==> src/rtl/piso_serializer_tx_if.sv <==
// piso_serializer_tx_if: parallel handshake and framed serial stream bundle
interface piso_serializer_tx_if #(
   parameter int WIDTH = 8
);
   logic [WIDTH-1:0] din;
   logic             din_valid;
   logic             din_ready;
   logic             sout;
   logic             sout_valid;
   logic             sout_last;
   logic             busy;
   logic [15:0]      tx_count;
   modport master (
      output din, din_valid,
      input  din_ready, sout, sout_valid, sout_last, busy, tx_count
   );
   modport slave (
      input  din, din_valid,
      output din_ready, sout, sout_valid, sout_last, busy, tx_count
   );
endinterface

==> src/rtl/piso_serializer_tx.sv <==
// piso_serializer_tx: parallel-in serial-out transmitter with one-word hold register and framed output
module piso_serializer_tx #(
   parameter int WIDTH      = 8,
   parameter int GAP_CYCLES = 0,
   parameter bit MSB_FIRST  = 1
) (
   input logic                clk,
   input logic                rst,
   piso_serializer_tx_if.slave bus
);
   localparam int CW = $clog2(WIDTH);
   localparam logic [CW-1:0] LAST = CW'(WIDTH - 1);
   typedef enum logic [1:0] {IDLE, SHIFT, GAP} state_t;
   state_t           state_q, state_d;
   logic [WIDTH-1:0] hold_q, hold_d, shreg_q, shreg_d;
   logic             hold_full_q, hold_full_d;
   logic [CW-1:0]    bit_cnt_q, bit_cnt_d;
   logic [3:0]       gap_cnt_q, gap_cnt_d;
   logic [15:0]      tx_count_q, tx_count_d;
   logic             sout_q, sout_d, sout_valid_q, sout_valid_d, sout_last_q, sout_last_d;
   logic             din_ready, load;
   assign din_ready      = !hold_full_q && !rst;
   assign bus.din_ready  = din_ready;
   assign bus.sout       = sout_q;
   assign bus.sout_valid = sout_valid_q;
   assign bus.sout_last  = sout_last_q;
   assign bus.busy       = (state_q != IDLE) || hold_full_q;
   assign bus.tx_count   = tx_count_q;
   always_comb begin
      state_d     = state_q;
      hold_d      = hold_q;
      hold_full_d = hold_full_q;
      shreg_d     = shreg_q;
      bit_cnt_d   = bit_cnt_q;
      gap_cnt_d   = gap_cnt_q;
      tx_count_d  = tx_count_q;
      load        = 1'b0;
      if (bus.din_valid && din_ready) begin
         hold_d      = bus.din;
         hold_full_d = 1'b1;
      end
      case (state_q)
         IDLE: load = hold_full_q;
         SHIFT: begin
            if (bit_cnt_q == LAST) begin
               tx_count_d = tx_count_q + 16'd1;
               if (GAP_CYCLES > 0) begin
                  state_d   = GAP;
                  gap_cnt_d = 4'(GAP_CYCLES - 1);
               end else begin
                  load    = hold_full_q;
                  state_d = IDLE;
               end
            end else begin
               bit_cnt_d = bit_cnt_q + 1'b1;
               shreg_d   = MSB_FIRST ? {shreg_q[WIDTH-2:0], 1'b0} : {1'b0, shreg_q[WIDTH-1:1]};
            end
         end
         GAP: begin
            if (gap_cnt_q == 4'd0) begin
               load    = hold_full_q;
               state_d = IDLE;
            end else begin
               gap_cnt_d = gap_cnt_q - 4'd1;
            end
         end
         default: state_d = IDLE;
      endcase
      // hold and shifter are separate, so the reload frees hold for the next word
      if (load) begin
         state_d     = SHIFT;
         shreg_d     = hold_q;
         hold_full_d = 1'b0;
         bit_cnt_d   = '0;
      end
      sout_valid_d = state_d == SHIFT;
      sout_d       = sout_valid_d && (MSB_FIRST ? shreg_d[WIDTH-1] : shreg_d[0]);
      sout_last_d  = sout_valid_d && (bit_cnt_d == LAST);
   end
   always_ff @(posedge clk) begin
      if (rst) begin
         state_q      <= IDLE;
         hold_q       <= '0;
         hold_full_q  <= 1'b0;
         shreg_q      <= '0;
         bit_cnt_q    <= '0;
         gap_cnt_q    <= '0;
         tx_count_q   <= '0;
         sout_q       <= 1'b0;
         sout_valid_q <= 1'b0;
         sout_last_q  <= 1'b0;
      end else begin
         state_q      <= state_d;
         hold_q       <= hold_d;
         hold_full_q  <= hold_full_d;
         shreg_q      <= shreg_d;
         bit_cnt_q    <= bit_cnt_d;
         gap_cnt_q    <= gap_cnt_d;
         tx_count_q   <= tx_count_d;
         sout_q       <= sout_d;
         sout_valid_q <= sout_valid_d;
         sout_last_q  <= sout_last_d;
      end
   end
endmodule

==> src/flat_wrapper.sv <==
// flat-port wrapper written by rule: the top's interface ports become plain ports
module piso_serializer_tx_flat 
#(
   parameter int WIDTH      = 8,
   parameter int GAP_CYCLES = 0,
   parameter bit MSB_FIRST  = 1
)
  (clk, rst, bus_din, bus_din_valid, bus_din_ready, bus_sout, bus_sout_valid, bus_sout_last, bus_busy, bus_tx_count);
  piso_serializer_tx_if #(.WIDTH(WIDTH)) bus_i ();
  input logic clk;
  input logic rst;
  input wire logic [$bits(bus_i.din)-1:0] bus_din;
  input wire logic [$bits(bus_i.din_valid)-1:0] bus_din_valid;
  output wire logic [$bits(bus_i.din_ready)-1:0] bus_din_ready;
  output wire logic [$bits(bus_i.sout)-1:0] bus_sout;
  output wire logic [$bits(bus_i.sout_valid)-1:0] bus_sout_valid;
  output wire logic [$bits(bus_i.sout_last)-1:0] bus_sout_last;
  output wire logic [$bits(bus_i.busy)-1:0] bus_busy;
  output wire logic [$bits(bus_i.tx_count)-1:0] bus_tx_count;
  assign bus_i.din = bus_din;
  assign bus_i.din_valid = bus_din_valid;
  assign bus_din_ready = bus_i.din_ready;
  assign bus_sout = bus_i.sout;
  assign bus_sout_valid = bus_i.sout_valid;
  assign bus_sout_last = bus_i.sout_last;
  assign bus_busy = bus_i.busy;
  assign bus_tx_count = bus_i.tx_count;
  piso_serializer_tx #(.WIDTH(WIDTH), .GAP_CYCLES(GAP_CYCLES), .MSB_FIRST(MSB_FIRST)) u_core (.clk(clk), .rst(rst), .bus(bus_i));
endmodule
==> config.mk <==
export PLATFORM = asap7
export DESIGN_NAME = piso_serializer_tx_flat
export DESIGN_NICKNAME = d
export VERILOG_FILES = /design/src/rtl/piso_serializer_tx_if.sv /design/src/rtl/piso_serializer_tx.sv /design/src/flat_wrapper.sv
export SDC_FILE = /design/constraint.sdc
export NUM_CORES = 1
export LEC_CHECK = 0
export ABC_AREA = 1
export BUFFER_PORTS_ARGS = -buffer_cell BUFx2_ASAP7_75t_R
export CORE_ASPECT_RATIO = 1.25
export CORE_MARGIN = 1.5
export CORE_UTILIZATION = 50
export CORNER = TC
export DETAILED_ROUTE_END_ITERATION = 8
export GPL_TIMING_DRIVEN = 0
export HOLD_SLACK_MARGIN = 5.0
export PLACE_DENSITY = 0.74
export SLEW_MARGIN = 20
export SYNTH_ARGS = -nofsm -noshare
export SYNTH_HDL_FRONTEND = slang
export SYNTH_SLANG_ARGS = --single-unit
export TNS_END_PERCENT = 50
==> constraint.sdc <==
# times in ps, capacitances in fF
create_clock -name clk -period 264 [get_ports clk]
set_input_delay 39.6 -clock clk [delete_from_list [all_inputs] [get_ports clk]]
set_output_delay 39.6 -clock clk [all_outputs]
set_load 2 [all_outputs]
* Word level (Yosys, flattened, before mapping) *
Cells that the tools add are included.

word-level totals
  bits in registers = 45
  logic and storage cells = 49
  bits in latches = 0
  memories kept = 0
  output and inout bits = 21
  bits in read-only memories = 0
  bits in writable memories = 0
  input port bits = 11

operators by class
  shift operators = 0
  eq/ne operators = 6
  $add $sub $neg = 3
  bitwise gates (word level) = 1
  multiply operators = 0
  div/mod/pow operators = 0
  mux-type cells = 13
  $lt $le $gt $ge = 0
  reduce and logical (&&, ||, !) cells = 15

operator list
  operator                                                            number
  8-bit 2-to-1 mux                                                    3
  16-bit by 1-bit adder with 16-bit output, second input constant     1
  3-bit 2-to-1 mux                                                    3
  3-bit == test, second input constant                                2
  2-bit 2-to-1 mux                                                    3
  2-bit one-hot mux with 3 select lines                               1
  2-bit AND reduction                                                 3
  2-bit by 1-bit == test with 1-bit output, second input constant     2
  1-bit logical AND                                                   4
  4-bit logical NOT                                                   1
  2-bit nonzero test                                                  2
  4-bit by 1-bit subtractor with 4-bit output, second input constant  1
  3-bit by 1-bit adder with 3-bit output, second input constant       1
  1-bit one-hot mux with 3 select lines                               1
  2-bit == test, second input constant                                1
  1-bit logical NOT                                                   2
  2-bit logical NOT                                                   1
  1-bit 2-to-1 mux                                                    2
  2-bit by 1-bit != test with 1-bit output, second input constant     1
  2-bit OR reduction                                                  1
  1-bit logical OR                                                    1
  1-bit inverter                                                      1

* Depth between registers and ports, before layout *
Gate-level depths: netlist of run 1.

  depth in word-level cells = 6
  depth in mapped cells = 9
  depth with buffers taken out = 9

* Worst setup path after synthesis of run 1 *
OpenSTA, ideal clock, no wires.

  path type = register -> register
  start = register u_core.bit_cnt_q[2]
  end = register u_core.tx_count_q[4] (netlist: u_core.bus.tx_count[4])
  period minus slack after synthesis = 251.7 ps
  setup slack = 12.3 ps
  arrival = 231.6 ps
  required time = 243.8 ps
  setup time = 20.2 ps
  cell stages (with the launch flop) = 9
  buffers on the path = 0
  cell sequence = DFFHQNx1 INVx2 AND3x4 NAND2x2 INVx5 NAND2x2 NOR2x2 NAND2x2 AND3x2

between the ends
  longest elaborated chain between the ends = 2

ends and longest elaborated chain
  item                                  RTL line                  source
  start, declared                       piso_serializer_tx.sv:17  logic [CW-1:0] bit_cnt_q, bit_cnt_d;
  start signal, assigned                piso_serializer_tx.sv:97  bit_cnt_q <= bit_cnt_d;
  3-bit == test                         piso_serializer_tx.sv:45  if (bit_cnt_q == LAST) begin
  2-bit AND reduction (no source line)  --
  end signal, assigned                  piso_serializer_tx.sv:99  tx_count_q <= tx_count_d;
  end, declared                         piso_serializer_tx.sv:19  logic [15:0] tx_count_q, tx_count_d;

Every way passes these cells.
A chain may end at the register's enable or synchronous reset.

* Worst setup path after layout of run 1 *
  start = register u_core.bit_cnt_q[0]
  end = register u_core.shreg_q[1]

between the ends
  longest elaborated chain between the ends = 5
  elaborated cells on any way between the ends = 7
  those cells by class = 2 x eq/ne; 3 x mux; 2 x reduce/logical

ends and longest elaborated chain
  item                                                                                                    RTL line                  source
  3-bit == test (*)                                                                                       piso_serializer_tx.sv:45
  1-bit 2-to-1 mux                                                                                        piso_serializer_tx.sv:45
  1-bit one-hot mux with 3 select lines                                                                   piso_serializer_tx.sv:42  case (state_q)
  2-bit by 1-bit != test with 1-bit output (no source line) / 2-bit nonzero test (equally long branches)  --
  2-bit AND reduction (no source line)                                                                    --
  end signal, assigned                                                                                    piso_serializer_tx.sv:96  shreg_q <= shreg_d;
  end, declared                                                                                           piso_serializer_tx.sv:15  logic [WIDTH-1:0] hold_q, hold_d, shreg_q, shreg_d;

Mark *: on every way between the ends. The rest lies on a longest branch, timed or not.

==> results of run 1 <==
-- synth_stat cells (all sizes together) --
cell,instances
OR3,4
INV,46
NOR2,22
AND2,6
NAND2,32
AOI211,4
OR4,1
AND3,13
OA21,9
BUF,6
OA211,9
AOI21,14
NAND3,2
DFFHQN,44
AND4,1
AO21,15
OR2,1
NOR3,5
OAI21,5
-- flip-flops by register name, summed over array words and instances, names as in the netlist --
name / count
u_core.bus.sout: 1
u_core.hold_full_q: 1
u_core.bus.sout_valid: 1
u_core.bus.tx_count: 16
u_core.hold_q: 8
u_core.bit_cnt_q: 3
u_core.bus.sout_last: 1
u_core.shreg_q: 8
u_core.state_q: 1
u_core.gap_cnt_q: 4
-- metal layers --
| layer | up-vias | part of all wire (%) | track usage [%] |
|---|---|---|---|
| M6 | 0 | 0 | 0 |
| M7 | - | 0 | 0 |
| M1 | 876 | - | - |
| M4 | 24 | 6.1 | 2.10 |
| M3 | 74 | 50 | 10.8 |
| M2 | 1066 | 40 | 11.8 |
| M5 | 0 | 4.0 | 1.88 |
-- repair_timing --
action                                 CTS  global route
gates resized for setup                  0             2
setup endpoints to repair                8            18
endpoints found under the hold margin    9             0
setup buffers                            1            10
pin swaps                                2            12
gates cloned                             0             1
hold buffers                             9             0
-- worst reg2reg max path, stage delays in order (launching register included) --
cell                  delay [ps]
DFFHQNx1_ASAP7_75t_R          70
INVx2_ASAP7_75t_R             13
AND3x4_ASAP7_75t_R            33
NAND2x2_ASAP7_75t_R           35
AOI21x1_ASAP7_75t_R           40
NOR2x2_ASAP7_75t_R            31
NAND2x1_ASAP7_75t_R           15
AOI21x1_ASAP7_75t_R           12
-- final cells by class --
cell class	instances	area, um^2
Fill cell	352	23.0
Multi-Input combinational cell	144	15.6
Sequential cell	44	12.8
Timing Repair Buffer	50	3.86
Inverter	46	2.19
Tap cell	64	1.87
Clock buffer	7	0.642
Buffer	6	0.525
Clock inverter	1	0.0729
-- power groups by stage --
stage                     logic, mW  clock network, mW  registers (mW)
final                        0.0505              0.104           0.206
after global routing         0.0532              0.112           0.207
after CTS                    0.0449              0.106           0.207
after detailed placement     0.0425                  0           0.216
after global placement       0.0423                  0           0.216
after floorplan              0.0345                  0           0.215
-- cells by family after synthesis --
group / share of synthesized area, %
AOI/OAI and AO/OA: 20.0
buffers and inverters: 8.69
DFF: 41.4
and+or+nand+nor: 29.9
-- how the worst max path moves through the flow --
stage / end / slack [ps] / depth (start not counted)
2_1_floorplan: u_core.bus.tx_count[4] / 12 / 8
3_3_place_gp: u_core.bus.tx_count[4] / 0.02 / 8
3_5_place_dp: u_core.bus.tx_count[4] / -0.6 / 8
4_1_cts: u_core.shreg_q[4] / -4 / 7
5_1_grt: u_core.shreg_q[6] / -10 / 7
6_report: u_core.shreg_q[1] / -0.7 / 7
-- stage by stage --
stage          setup slack, ps  cell area, um^2  hold WS (ps)  util (%)
2_1_floorplan             12.3             31.0          47.8         -
3_3_place_gp            0.0156             35.1          59.4      57.8
3_5_place_dp            -0.643             35.1          59.7      57.8
4_1_cts                  -4.22             36.5          12.9      60.2
5_1_grt                  -10.5             37.6          10.3      62.0
6_report                -0.733             37.6          14.8      62.0
==> implementation parameters, run 1 <==
Parameter                              Value

Timing
  Worst setup margin ... -0.733 ps
  Fmax ... 3780 MHz
  Worst clock skew ... approximately 6.2 ps
  Final hold vios ... 0
  Post-route minimum period ... 265 ps
  Setup repair after global routing missed its margin ... true
  Total Neg Setup Slack ... -3.15 ps
  Number of pins with negative max-slew slack in the final report ... 0
  Ratio of final minimum period to clock period ... 100%
  Final number of setup-violating endpoints ... 6
  Worst Tran Pin Value ... 68.9 ps
  Relative slew slack ... ~80%

Logic synthesis
  Fraction of the yosys area taken by sequential cells ... 41.4%
  Avg Inst Size Synth ... approximately 0.13 um^2
  Ranking of synthesized cells by area ... DFFHQNx1_ASAP7_75t_R, NAND2x1_ASAP7_75t_R, INVx1_ASAP7_75t_R, AOI21x1_ASAP7_75t_R, NOR2x1_ASAP7_75t_R
  Post-synth top area share ... 41.4%
  Mapped Area ... 31.0 um^2
  Number of warnings reported in the yosys synthesis log ... 1
  Net count after synthesis ... 250
  Post-synth cell types ... 31
  Number of instances in the synthesized netlist ... 239
  Post-synth top area cell ... DFFHQNx1_ASAP7_75t_R
  Flop and latch count out of synthesis ... 44

Critical path
  Path type of the worst setup path ... flop to flop
  Number of cell instances on the worst register-to-register path ... 7
  CP Data Required Time ... 304 ps
  Critical path cell sequence ... INVx2, AND3x4, NAND2x2, AOI21x1, NOR2x2, NAND2x1, AOI21x1
  Dominant delay contributor by cell family on the critical path ... simple AND/OR/NAND/NOR gates
  Worst Path Arrival ... slightly above 300 ps
  Launch point of the worst path ... u_core.bit_cnt_q[0]
  Category of the worst setup path capture point ... flop
  Buffers plus inverters on the worst setup path ... 1
  Critical Path Slowest Stage Cell ... DFFHQNx1_ASAP7_75t_R
  Most Frequent Cell on Critical Path ... AOI21x1_ASAP7_75t_R
  Reg-to-reg slack, setup ... -0.7 ps
  Reg-to-Reg Start ... u_core.bit_cnt_q[0]
  Longest individual stage delay on the worst path ... 70 ps
  Max FO, Critical Path ... 8
  Kind of start point of the critical path ... flop
  Worst flop-to-flop path endpoint ... u_core.shreg_q[1]

Pwr
  Peak supply drop ... 0.00224 V
  Total power draw ... 361 uW
  P_sw ... 96.4 uW
  Int Pwr ... 265 uW
  Sequential Power Share ... 57.1%
  Power density cells ... 9600 nW/um^2
  Leakage power ... around 34 nW
  Clk pwr share ... between 20 and 30%
  Comb pwr share ... 14.0%
  Switch share ... 26.7%

Worst hold path
  Hold worst-path end ... u_core.hold_q[5]
  Class of the tightest hold or removal check ... input pin to flop
  Number of stages on the worst hold path ... 3
  Source of the worst hold timing path ... bus_din[5]

Cells and area
  Commonest non-fill, non-tap cells in the layout ... BUFx2_ASAP7_75t_R, DFFHQNx1_ASAP7_75t_R, INVx1_ASAP7_75t_R
  Final net count ... 308
  Most common cell after layout, fill and taps aside ... BUFx2_ASAP7_75t_R
  Final std cells w/o fill ... between 300 and 400
  Ant diodes ... 0
  Synth-to-layout area growth ... 21.3%
  Fraction of layout instances using a drive strength above 1 ... 39.6%

Route
  DRC violations left ... 0
  WL M3 ... 252 um
  Count of TritonRoute iterations in the first routing pass ... 4
  Post-detailed-route count of antenna-violating nets ... 0
  Post-DR vias/cell ... 5.64
  M4 wire len ... around 31 um
  Detail-routed net length per standard cell ... 1.40 um
  Iteration-0 DRC count of the detailed router ... 12
  Total routed wirelength ... 506 um
  Via count ... 2,040
  M2 Wirelength ... 202 um

Clock tree
  Cts bufs inserted ... 5
  H-Tree Depth ... 2
  Insertion delay to the later sink of the worst-skew pair ... 56 ps
  Clock root buffer ... BUFx2_ASAP7_75t_R
  Clock tree from TritonCTS ... done
  CTS clk-pin slew, worst paths ... around 42 ps
  Number of sinks on the clock net ... 44
  Maximum buffer depth of the clock tree ... 2

Placement
  Cells after DPL ... 333
  DP Wirelength ... 365 um
  Port Buffer Count ... 30
  Weighted congestion at the end of routability-driven global placement ... 0.521

Global route
  Remaining global-route overflow ... 0
  Number of global-route vias before repair ... 2,031
  Overall fraction of global-route tracks in use ... under 10%
  Global-route wire length before repair ... about 850 um
  Pin count of the biggest net entering global routing ... 14

Die
  Die boundary height ... between 10 and 15 um
  Die W ... 10.0 um
  Number of rows in the core area ... 32
  Core region area ... 60.7 um^2
  Die Footprint ... 119 um^2
  Num ports ... 32
  Starting utilization of the core area ... 51.2%

Outcome
  Run status ... finished with violations
  Failing checks ... setup timing

Job
  Count of maximum capacitance violations ... 0
No activity file was read; power rests on OpenSTA's default activity.
==> run 2, diff against run 1 <==
--- a/config.mk
+++ b/config.mk
@@ -8,11 +8,10 @@
 export ABC_AREA = 1
 export BUFFER_PORTS_ARGS = -buffer_cell BUFx2_ASAP7_75t_R
 export CORE_ASPECT_RATIO = 1.25
-export CORE_MARGIN = 1.5
 export CORE_UTILIZATION = 50
 export CORNER = TC
 export DETAILED_ROUTE_END_ITERATION = 8
-export GPL_TIMING_DRIVEN = 0
+export GPL_TIMING_DRIVEN = 1
 export HOLD_SLACK_MARGIN = 5.0
 export PLACE_DENSITY = 0.74
 export SLEW_MARGIN = 20
==> run 2 against run 1 <==
Compared with the run above: non-clock buffer count shrank 4; cell area shrank 0.85%; sequential share of layout area up 0.29 points; fmax rose by 2.9%; global-route usage up 1.0 points; largest power group unchanged; worst setup slack better by 7.6 ps; die area fell by 18%; the flow now finishes without violations; critical path depth stayed put.
==> implementation parameters, run 2 (synthesized netlist as in run 1, its figures left out) <==
Parameter                              Value

Outcome
  Run status ... finished clean (was finished with violations)

Route
  Count of TritonRoute iterations in the first routing pass ... 3 (was 4)
  M2 Wirelength ... 195 um (was 202 um)
  Via count ... 1,983 (was 2,040)
  Iteration-0 DRC count of the detailed router ... 41 (was 12)
  M4 wire len ... 28 um (was 31 um)
  Highest metal layer with signal wires ... M5 (unchanged)
  Total routed wirelength ... 481 um (was 506 um)
  WL M3 ... 231 um (was 252 um)
  Post-DR vias/cell ... 5.55 (was 5.64)
  Post-detailed-route count of antenna-violating nets ... 0 (unchanged)
  Detail-routed net length per standard cell ... 1.35 um (was 1.40 um)
  DRC violations left ... 0 (unchanged)

Die
  Number of rows in the core area ... 32 (unchanged)
  Die Footprint ... 97.7 um^2 (was 119 um^2)
  Die W ... 9.05 um (was 10.0 um)
  Starting utilization of the core area ... 51.6% (was 51.2%)
  Die boundary height ... 10.8 um (was 11.8 um)
  Num ports ... 32 (unchanged)
  Core region area ... 60.2 um^2 (was 60.7 um^2)

Clock tree
  Clock root buffer ... BUFx2_ASAP7_75t_R (unchanged)
  Clock tree from TritonCTS ... done (unchanged)
  Cts bufs inserted ... 5 (unchanged)
  Number of sinks on the clock net ... 44 (unchanged)
  H-Tree Depth ... 2 (unchanged)
  Insertion delay to the later sink of the worst-skew pair ... 55 ps (was 56 ps)
  Maximum buffer depth of the clock tree ... 2 (unchanged)
  CTS clk-pin slew, worst paths ... 39 ps (was 42 ps)

Pwr
  Power density cells ... 9440 nW/um^2 (was 9600 nW/um^2)
  Leakage power ... 34.3 nW (was 34.5 nW)
  P_sw ... 91.4 uW (was 96.4 uW)
  Int Pwr ... 261 uW (was 265 uW)
  Peak supply drop ... 0.00298 V (was 0.00224 V)
  Sequential Power Share ... 58.6% (was 57.1%)
  Clk pwr share ... 28.2% (was 28.9%)
  Comb pwr share ... 13.3% (was 14.0%)
  Switch share ... 25.9% (was 26.7%)

Timing
  Setup repair after global routing missed its margin ... false (was true)
  Final hold vios ... 0 (unchanged)
  Worst clock skew ... 6.17 ps (was 6.24 ps)
  Number of pins with negative max-slew slack in the final report ... 0 (unchanged)
  Final number of setup-violating endpoints ... 0 (was 6)
  Total Neg Setup Slack ... 0 ps (was -3.15 ps)
  Ratio of final minimum period to clock period ... 97.4% (was 100%)
  Relative slew slack ... 75.8% (was 78.5%)
  Fin Hold WS ... 15.3 ps (was 14.8 ps)
  Worst Tran Pin Value ... 77.6 ps (was 68.9 ps)
  Post-route minimum period ... 257 ps (was 265 ps)
  Fmax ... 3890 MHz (was 3780 MHz)

Cells and area
  Fraction of layout instances using a drive strength above 1 ... 38.2% (was 39.6%)
  Area of all sequential standard cells ... 12.8 um^2 (unchanged)
  Synth-to-layout area growth ... 20.3% (was 21.3%)
  Filler cells ... 337 (was 352)
  Final net count ... 304 (was 308)
  Final Util ... 62.0% (about the same)
  Commonest non-fill, non-tap cells in the layout ... BUFx2_ASAP7_75t_R, DFFHQNx1_ASAP7_75t_R, INVx1_ASAP7_75t_R (unchanged)
  Most common cell after layout, fill and taps aside ... BUFx2_ASAP7_75t_R (unchanged)
  Combined area of the multi-input logic cells ... 15.6 um^2 (unchanged)
  Ant diodes ... 0 (unchanged)
  Max FFs per register ... 16 (unchanged)

Critical path
  CP Data Required Time ... 305 ps (was 304 ps)
  Worst Path Arrival ... 298 ps (was 305 ps)
  Path type of the worst setup path ... flop to flop (unchanged)
  Category of the worst setup path capture point ... flop (unchanged)
  Max FO, Critical Path ... 6 (was 8)
  Kind of start point of the critical path ... flop (unchanged)

Job
  Count of maximum capacitance violations ... 0 (unchanged)

Global route
  Number of global-route vias before repair ... 1,928 (was 2,031)
  Pin count of the biggest net entering global routing ... 21 (was 14)
  Overall fraction of global-route tracks in use ... 6.48% (was 5.45%)
  Remaining global-route overflow ... 0 (unchanged)
  Global-route wire length before repair ... 807 um (was 845 um)

Placement
  Weighted congestion at the end of routability-driven global placement ... 0.515 (was 0.521)
  DP Wirelength ... 358 um (was 365 um)
  Port Buffer Count ... 31 (was 30)

Worst hold path
  Class of the tightest hold or removal check ... input pin to flop (unchanged)
[run 2: cell types whose count changed in the layout (fill, tap and decap cells not counted), sizes merged]
cell,delta
BUF,-4
INV,-1
NAND2,+1
NOR2,-1
[run 2: critical path, stage by stage, from the launching register on]
cell and delay (ps):
DFFHQNx1_ASAP7_75t_R 67, INVx2_ASAP7_75t_R 16, AND3x4_ASAP7_75t_R 33, NAND2x2_ASAP7_75t_R 25, BUFx6f_ASAP7_75t_R 29, OR3x1_ASAP7_75t_R 32, NAND2x1_ASAP7_75t_R 13, AND3x1_ASAP7_75t_R 26
[run 2: what timing repair did]
item | 4_1_cts | 5_1_grt
hold endpoints to repair | 8 | 0
setup buffers | 0 | 2
resized for setup | 0 | 6
hold buffers | 8 | 0
setup endpoints to repair | 0 | 12
[run 2: worst paths after layout]
check	start	end	slack, ps	cells past startpoint
worst max-delay path	u_core.bit_cnt_q[1]	u_core.bus.tx_count[2]	7	7
worst min-delay path	bus_din[4]	u_core.hold_q[4]	15	3
worst max register to register	u_core.bit_cnt_q[1]	u_core.bus.tx_count[2]	7	7
worst min register to register	u_core.bus.tx_count[8]	u_core.bus.tx_count[8]	58	1
[run 2: power groups by stage]
stage	Clock (mW)	Sequential, mW	Combinational (mW)
global route	0.106	0.206	0.0493
finish	0.0992	0.206	0.0468
global placement	0	0.215	0.0438
CTS	0.100	0.206	0.0460
detailed placement	0	0.215	0.0438
floorplan	0	0.215	0.0345
[run 2: stage by stage]
step / setup slack (ps) / instance area (um^2) / cells / power (mW)
after floorplan: 12.3 / 31.0 / 239 / 0.250
after global placement: 11.1 / 35.6 / 339 / 0.259
after detailed placement: 6.09 / 35.6 / 339 / 0.259
after CTS: 1.31 / 36.9 / 354 / 0.352
after global routing: 0.363 / 37.3 / 357 / 0.362
final: 6.84 / 37.3 / 357 / 0.352
[run 2: area by class of cell]
type                    instances  share of cell area (%)
clock buffers                   7                    1.72
multi-input cells             144                    41.9
well taps                      64                    5.00
flip-flops and latches         44                    34.4
inverters                      46                    5.82
repair buffers                 52                    11.1
[run 2: layer usage]
layer	up-vias	global-route usage, %
M1	867	-
M2	1018	14.1
M3	72	12.8
M4	26	2.17
M5	0	2.61
M6	0	0
M7	-	0
==> run 3, diff against run 2 <==
--- a/config.mk
+++ b/config.mk
@@ -7,7 +7,7 @@
 export LEC_CHECK = 0
 export ABC_AREA = 1
 export BUFFER_PORTS_ARGS = -buffer_cell BUFx2_ASAP7_75t_R
-export CORE_ASPECT_RATIO = 1.25
+export CORE_ASPECT_RATIO = 1.5
 export CORE_UTILIZATION = 50
 export CORNER = TC
 export DETAILED_ROUTE_END_ITERATION = 8
==> constraint.sdc (replaced) <==
# times in ps, capacitances in fF
create_clock -name clk -period 290 [get_ports clk]
set_input_delay 43.5 -clock clk [delete_from_list [all_inputs] [get_ports clk]]
set_output_delay 43.5 -clock clk [all_outputs]
set_load 2 [all_outputs]
==> run 3 against run 2 <==
Compared with the run above: fmax down 5.0%; register-to-register slack gained 12 ps; first-iteration DRC count fell by 37%; die area is 0.47% higher; critical endpoint is now u_core.shreg_q[6]; largest power group unchanged; critical path type unchanged.
==> implementation parameters, run 3 (synthesized netlist as in run 1, its figures left out) <==
Parameter                              Value

Cells and area
  Synth-to-layout area growth ... 17.9% (was 20.3%)
  Final net count ... 292 (was 304)
  Final std cells w/o fill ... 351 (was 357)
  Ant diodes ... 0 (unchanged)
  Commonest non-fill, non-tap cells in the layout ... BUFx2_ASAP7_75t_R, DFFHQNx1_ASAP7_75t_R, INVx1_ASAP7_75t_R (unchanged)
  Fraction of layout instances using a drive strength above 1 ... 35.6% (was 38.2%)
  Max FFs per register ... 16 (unchanged)

Route
  DRC violations left ... 0 (unchanged)
  Iteration-0 DRC count of the detailed router ... 26 (was 41)
  WL M3 ... 253 um (was 231 um)
  Total routed wirelength ... 492 um (was 481 um)
  Via count ... 1,989 (was 1,983)
  Detail-routed net length per standard cell ... 1.40 um (was 1.35 um)
  M2 Wirelength ... 183 um (was 195 um)
  Post-detailed-route count of antenna-violating nets ... 0 (unchanged)
  M4 wire len ... 33 um (was 28 um)
  Count of TritonRoute iterations in the first routing pass ... 2 (was 3)
  Post-DR vias/cell ... 5.67 (was 5.55)

Critical path
  Number of cell instances on the worst register-to-register path ... 7 (unchanged)
  Worst Path Arrival ... 310 ps (was 298 ps)
  Reg-to-reg slack, setup ... 19 ps (was 7 ps)
  CP Data Required Time ... 330 ps (was 305 ps)
  Max FO, Critical Path ... 9 (was 6)
  Critical path depth ... 7 (unchanged)
  Dominant delay contributor by cell family on the critical path ... simple AND/OR/NAND/NOR gates (unchanged)
  Longest individual stage delay on the worst path ... 74 ps (was 67 ps)
  Kind of start point of the critical path ... flop (unchanged)
  Reg-to-Reg Start ... u_core.bit_cnt_q[0] (was u_core.bit_cnt_q[1])
  Critical path cell sequence ... INVx2, AND3x4, NAND2x2, AOI21x1, NOR2x2, NAND2x1, AOI21x1 (was INVx2, AND3x4, NAND2x2, BUFx6f, OR3x1, NAND2x1, AND3x1)
  Buffers plus inverters on the worst setup path ... 1 (was 2)
  Critical Path Slowest Stage Cell ... DFFHQNx1_ASAP7_75t_R (unchanged)
  Most Frequent Cell on Critical Path ... AOI21x1_ASAP7_75t_R
  Launch point of the worst path ... u_core.bit_cnt_q[0] (was u_core.bit_cnt_q[1])
  Path type of the worst setup path ... flop to flop (unchanged)
  End point of the critical path ... u_core.shreg_q[6] (was u_core.bus.tx_count[2])
  Category of the worst setup path capture point ... flop (unchanged)
  Worst flop-to-flop path endpoint ... u_core.shreg_q[6] (was u_core.bus.tx_count[2])

Clock tree
  Cts bufs inserted ... 5 (unchanged)
  Insertion delay to the later sink of the worst-skew pair ... 56 ps (was 55 ps)
  Number of sinks on the clock net ... 44 (unchanged)
  H-Tree Depth ... 2 (unchanged)
  PostCTS Resize Cnt ... 0 (unchanged)
  Clock root buffer ... BUFx2_ASAP7_75t_R (unchanged)
  Maximum buffer depth of the clock tree ... 2 (unchanged)
  Clock tree from TritonCTS ... done (unchanged)
  CTS clk-pin slew, worst paths ... 42 ps (was 39 ps)

Placement
  Port Buffer Count ... 31 (unchanged)
  DP Wirelength ... 370 um (was 358 um)
  Weighted congestion at the end of routability-driven global placement ... 0.539 (was 0.515)
  Cells after DPL ... 336 (was 339)
  Worst setup slack before clock tree synthesis ... 24.9 ps (was 6.09 ps)

Timing
  Setup repair after global routing missed its margin ... false (unchanged)
  Worst setup margin ... 19.3 ps (was 6.84 ps)
  Worst Tran Pin Value ... 78.0 ps (was 77.6 ps)
  Final number of setup-violating endpoints ... 0 (unchanged)
  Relative slew slack ... 75.6% (was 75.8%)
  Fmax ... 3690 MHz (was 3890 MHz)
  Fin Hold WS ... 13.2 ps (was 15.3 ps)
  Worst clock skew ... 5.88 ps (was 6.17 ps)
  Post-route minimum period ... 271 ps (was 257 ps)
  Total Neg Setup Slack ... 0 ps (unchanged)
  Final hold vios ... 0 (unchanged)
  Number of pins with negative max-slew slack in the final report ... 0 (unchanged)
  Ratio of final minimum period to clock period ... 93.3% (was 97.4%)

Global route
  Pin count of the biggest net entering global routing ... 27 (was 21)
  M3 usage ... 14.4% (was 12.8%)
  Overall fraction of global-route tracks in use ... 6.79% (was 6.48%)
  M4 global-route usage ... 2.31% (was 2.17%)
  Routing layer with the top usage in global route ... M3 (was M2)
  Global-route wire length before repair ... 843 um (was 807 um)
  M2 capacity usage during global routing ... 13.6% (was 14.1%)
  Number of global-route vias before repair ... 1,964 (was 1,928)
  Remaining global-route overflow ... 0 (unchanged)

Die
  Die W ... 8.43 um (was 9.05 um)
  Core region area ... 60.2 um^2 (about the same)
  Die Footprint ... 98.2 um^2 (was 97.7 um^2)
  Die boundary height ... 11.6 um (was 10.8 um)
  Num ports ... 32 (unchanged)
  Number of rows in the core area ... 35 (was 32)
  Starting utilization of the core area ... 51.5% (was 51.6%)

Outcome
  Run status ... finished clean (unchanged)

Worst hold path
  Class of the tightest hold or removal check ... input pin to flop (unchanged)

Pwr
  Leakage power ... 32.3 nW (was 34.3 nW)
  Power density cells ... 9630 nW/um^2 (was 9440 nW/um^2)
  Peak supply drop ... 0.00286 V (was 0.00298 V)

Job
  Count of maximum capacitance violations ... 0 (unchanged)
[run 3: power breakdown]
part           switching [mW]  total [mW]  internal [mW]
clock                  0.0587       0.125         0.0662
combinational          0.0247      0.0393         0.0145
sequential            0.00323       0.188          0.185
[run 3: layout make-up]
cell class,instances,area [um^2]
Fill cell,329,23.6
Multi-Input combinational cell,143,15.5
Sequential cell,44,12.8
Timing Repair Buffer,41,3.02
Inverter,46,2.17
Tap cell,70,2.04
Clock buffer,7,1.01
[run 3: worst min-delay path by stage]
| stage | end | from | cells after the start | slack, ps |
|---|---|---|---|---|
| global placement | u_core.bit_cnt_q[2] | u_core.bit_cnt_q[2] | 1 | 59 |
| CTS | u_core.shreg_q[6] | rst | 2 | 12 |
| detailed placement | u_core.bit_cnt_q[2] | u_core.bit_cnt_q[2] | 1 | 60 |
| global route | u_core.bus.tx_count[12] | rst | 2 | 11 |
| floorplan | u_core.hold_q[0] | bus_din[0] | 1 | 52 |
| finish | u_core.bus.tx_count[12] | rst | 2 | 13 |
[run 3: per-stage QoR]
stage	instance area, um^2	utilization [%]	power (mW)
detailed placement	35.0	58.1	0.234
floorplan	31.0	-	0.227
global placement	35.0	58.1	0.234
CTS	36.6	60.7	0.353
global route	36.6	60.7	0.361
finish	36.6	60.7	0.352
[run 3: per-layer routing]
metal / part of all wire (%) / vias to the layer above
M4: 6.7 / 23
M5: 4.3 / 0
M2: 37 / 1055
M7: 0 / -
M1: - / 842
M6: 0 / 0
M3: 51 / 69
[run 3: repair_timing]
item,CTS,global route
hold buffers,8,0
hold endpoints to repair,8,0
setup buffers,0,0
[run 3: worst register-to-register path, stage by stage, from the launching register on]
cell,delay (ps)
DFFHQNx1_ASAP7_75t_R,74
INVx2_ASAP7_75t_R,17
AND3x4_ASAP7_75t_R,31
NAND2x2_ASAP7_75t_R,37
AOI21x1_ASAP7_75t_R,29
NOR2x2_ASAP7_75t_R,36
NAND2x1_ASAP7_75t_R,17
AOI21x1_ASAP7_75t_R,14
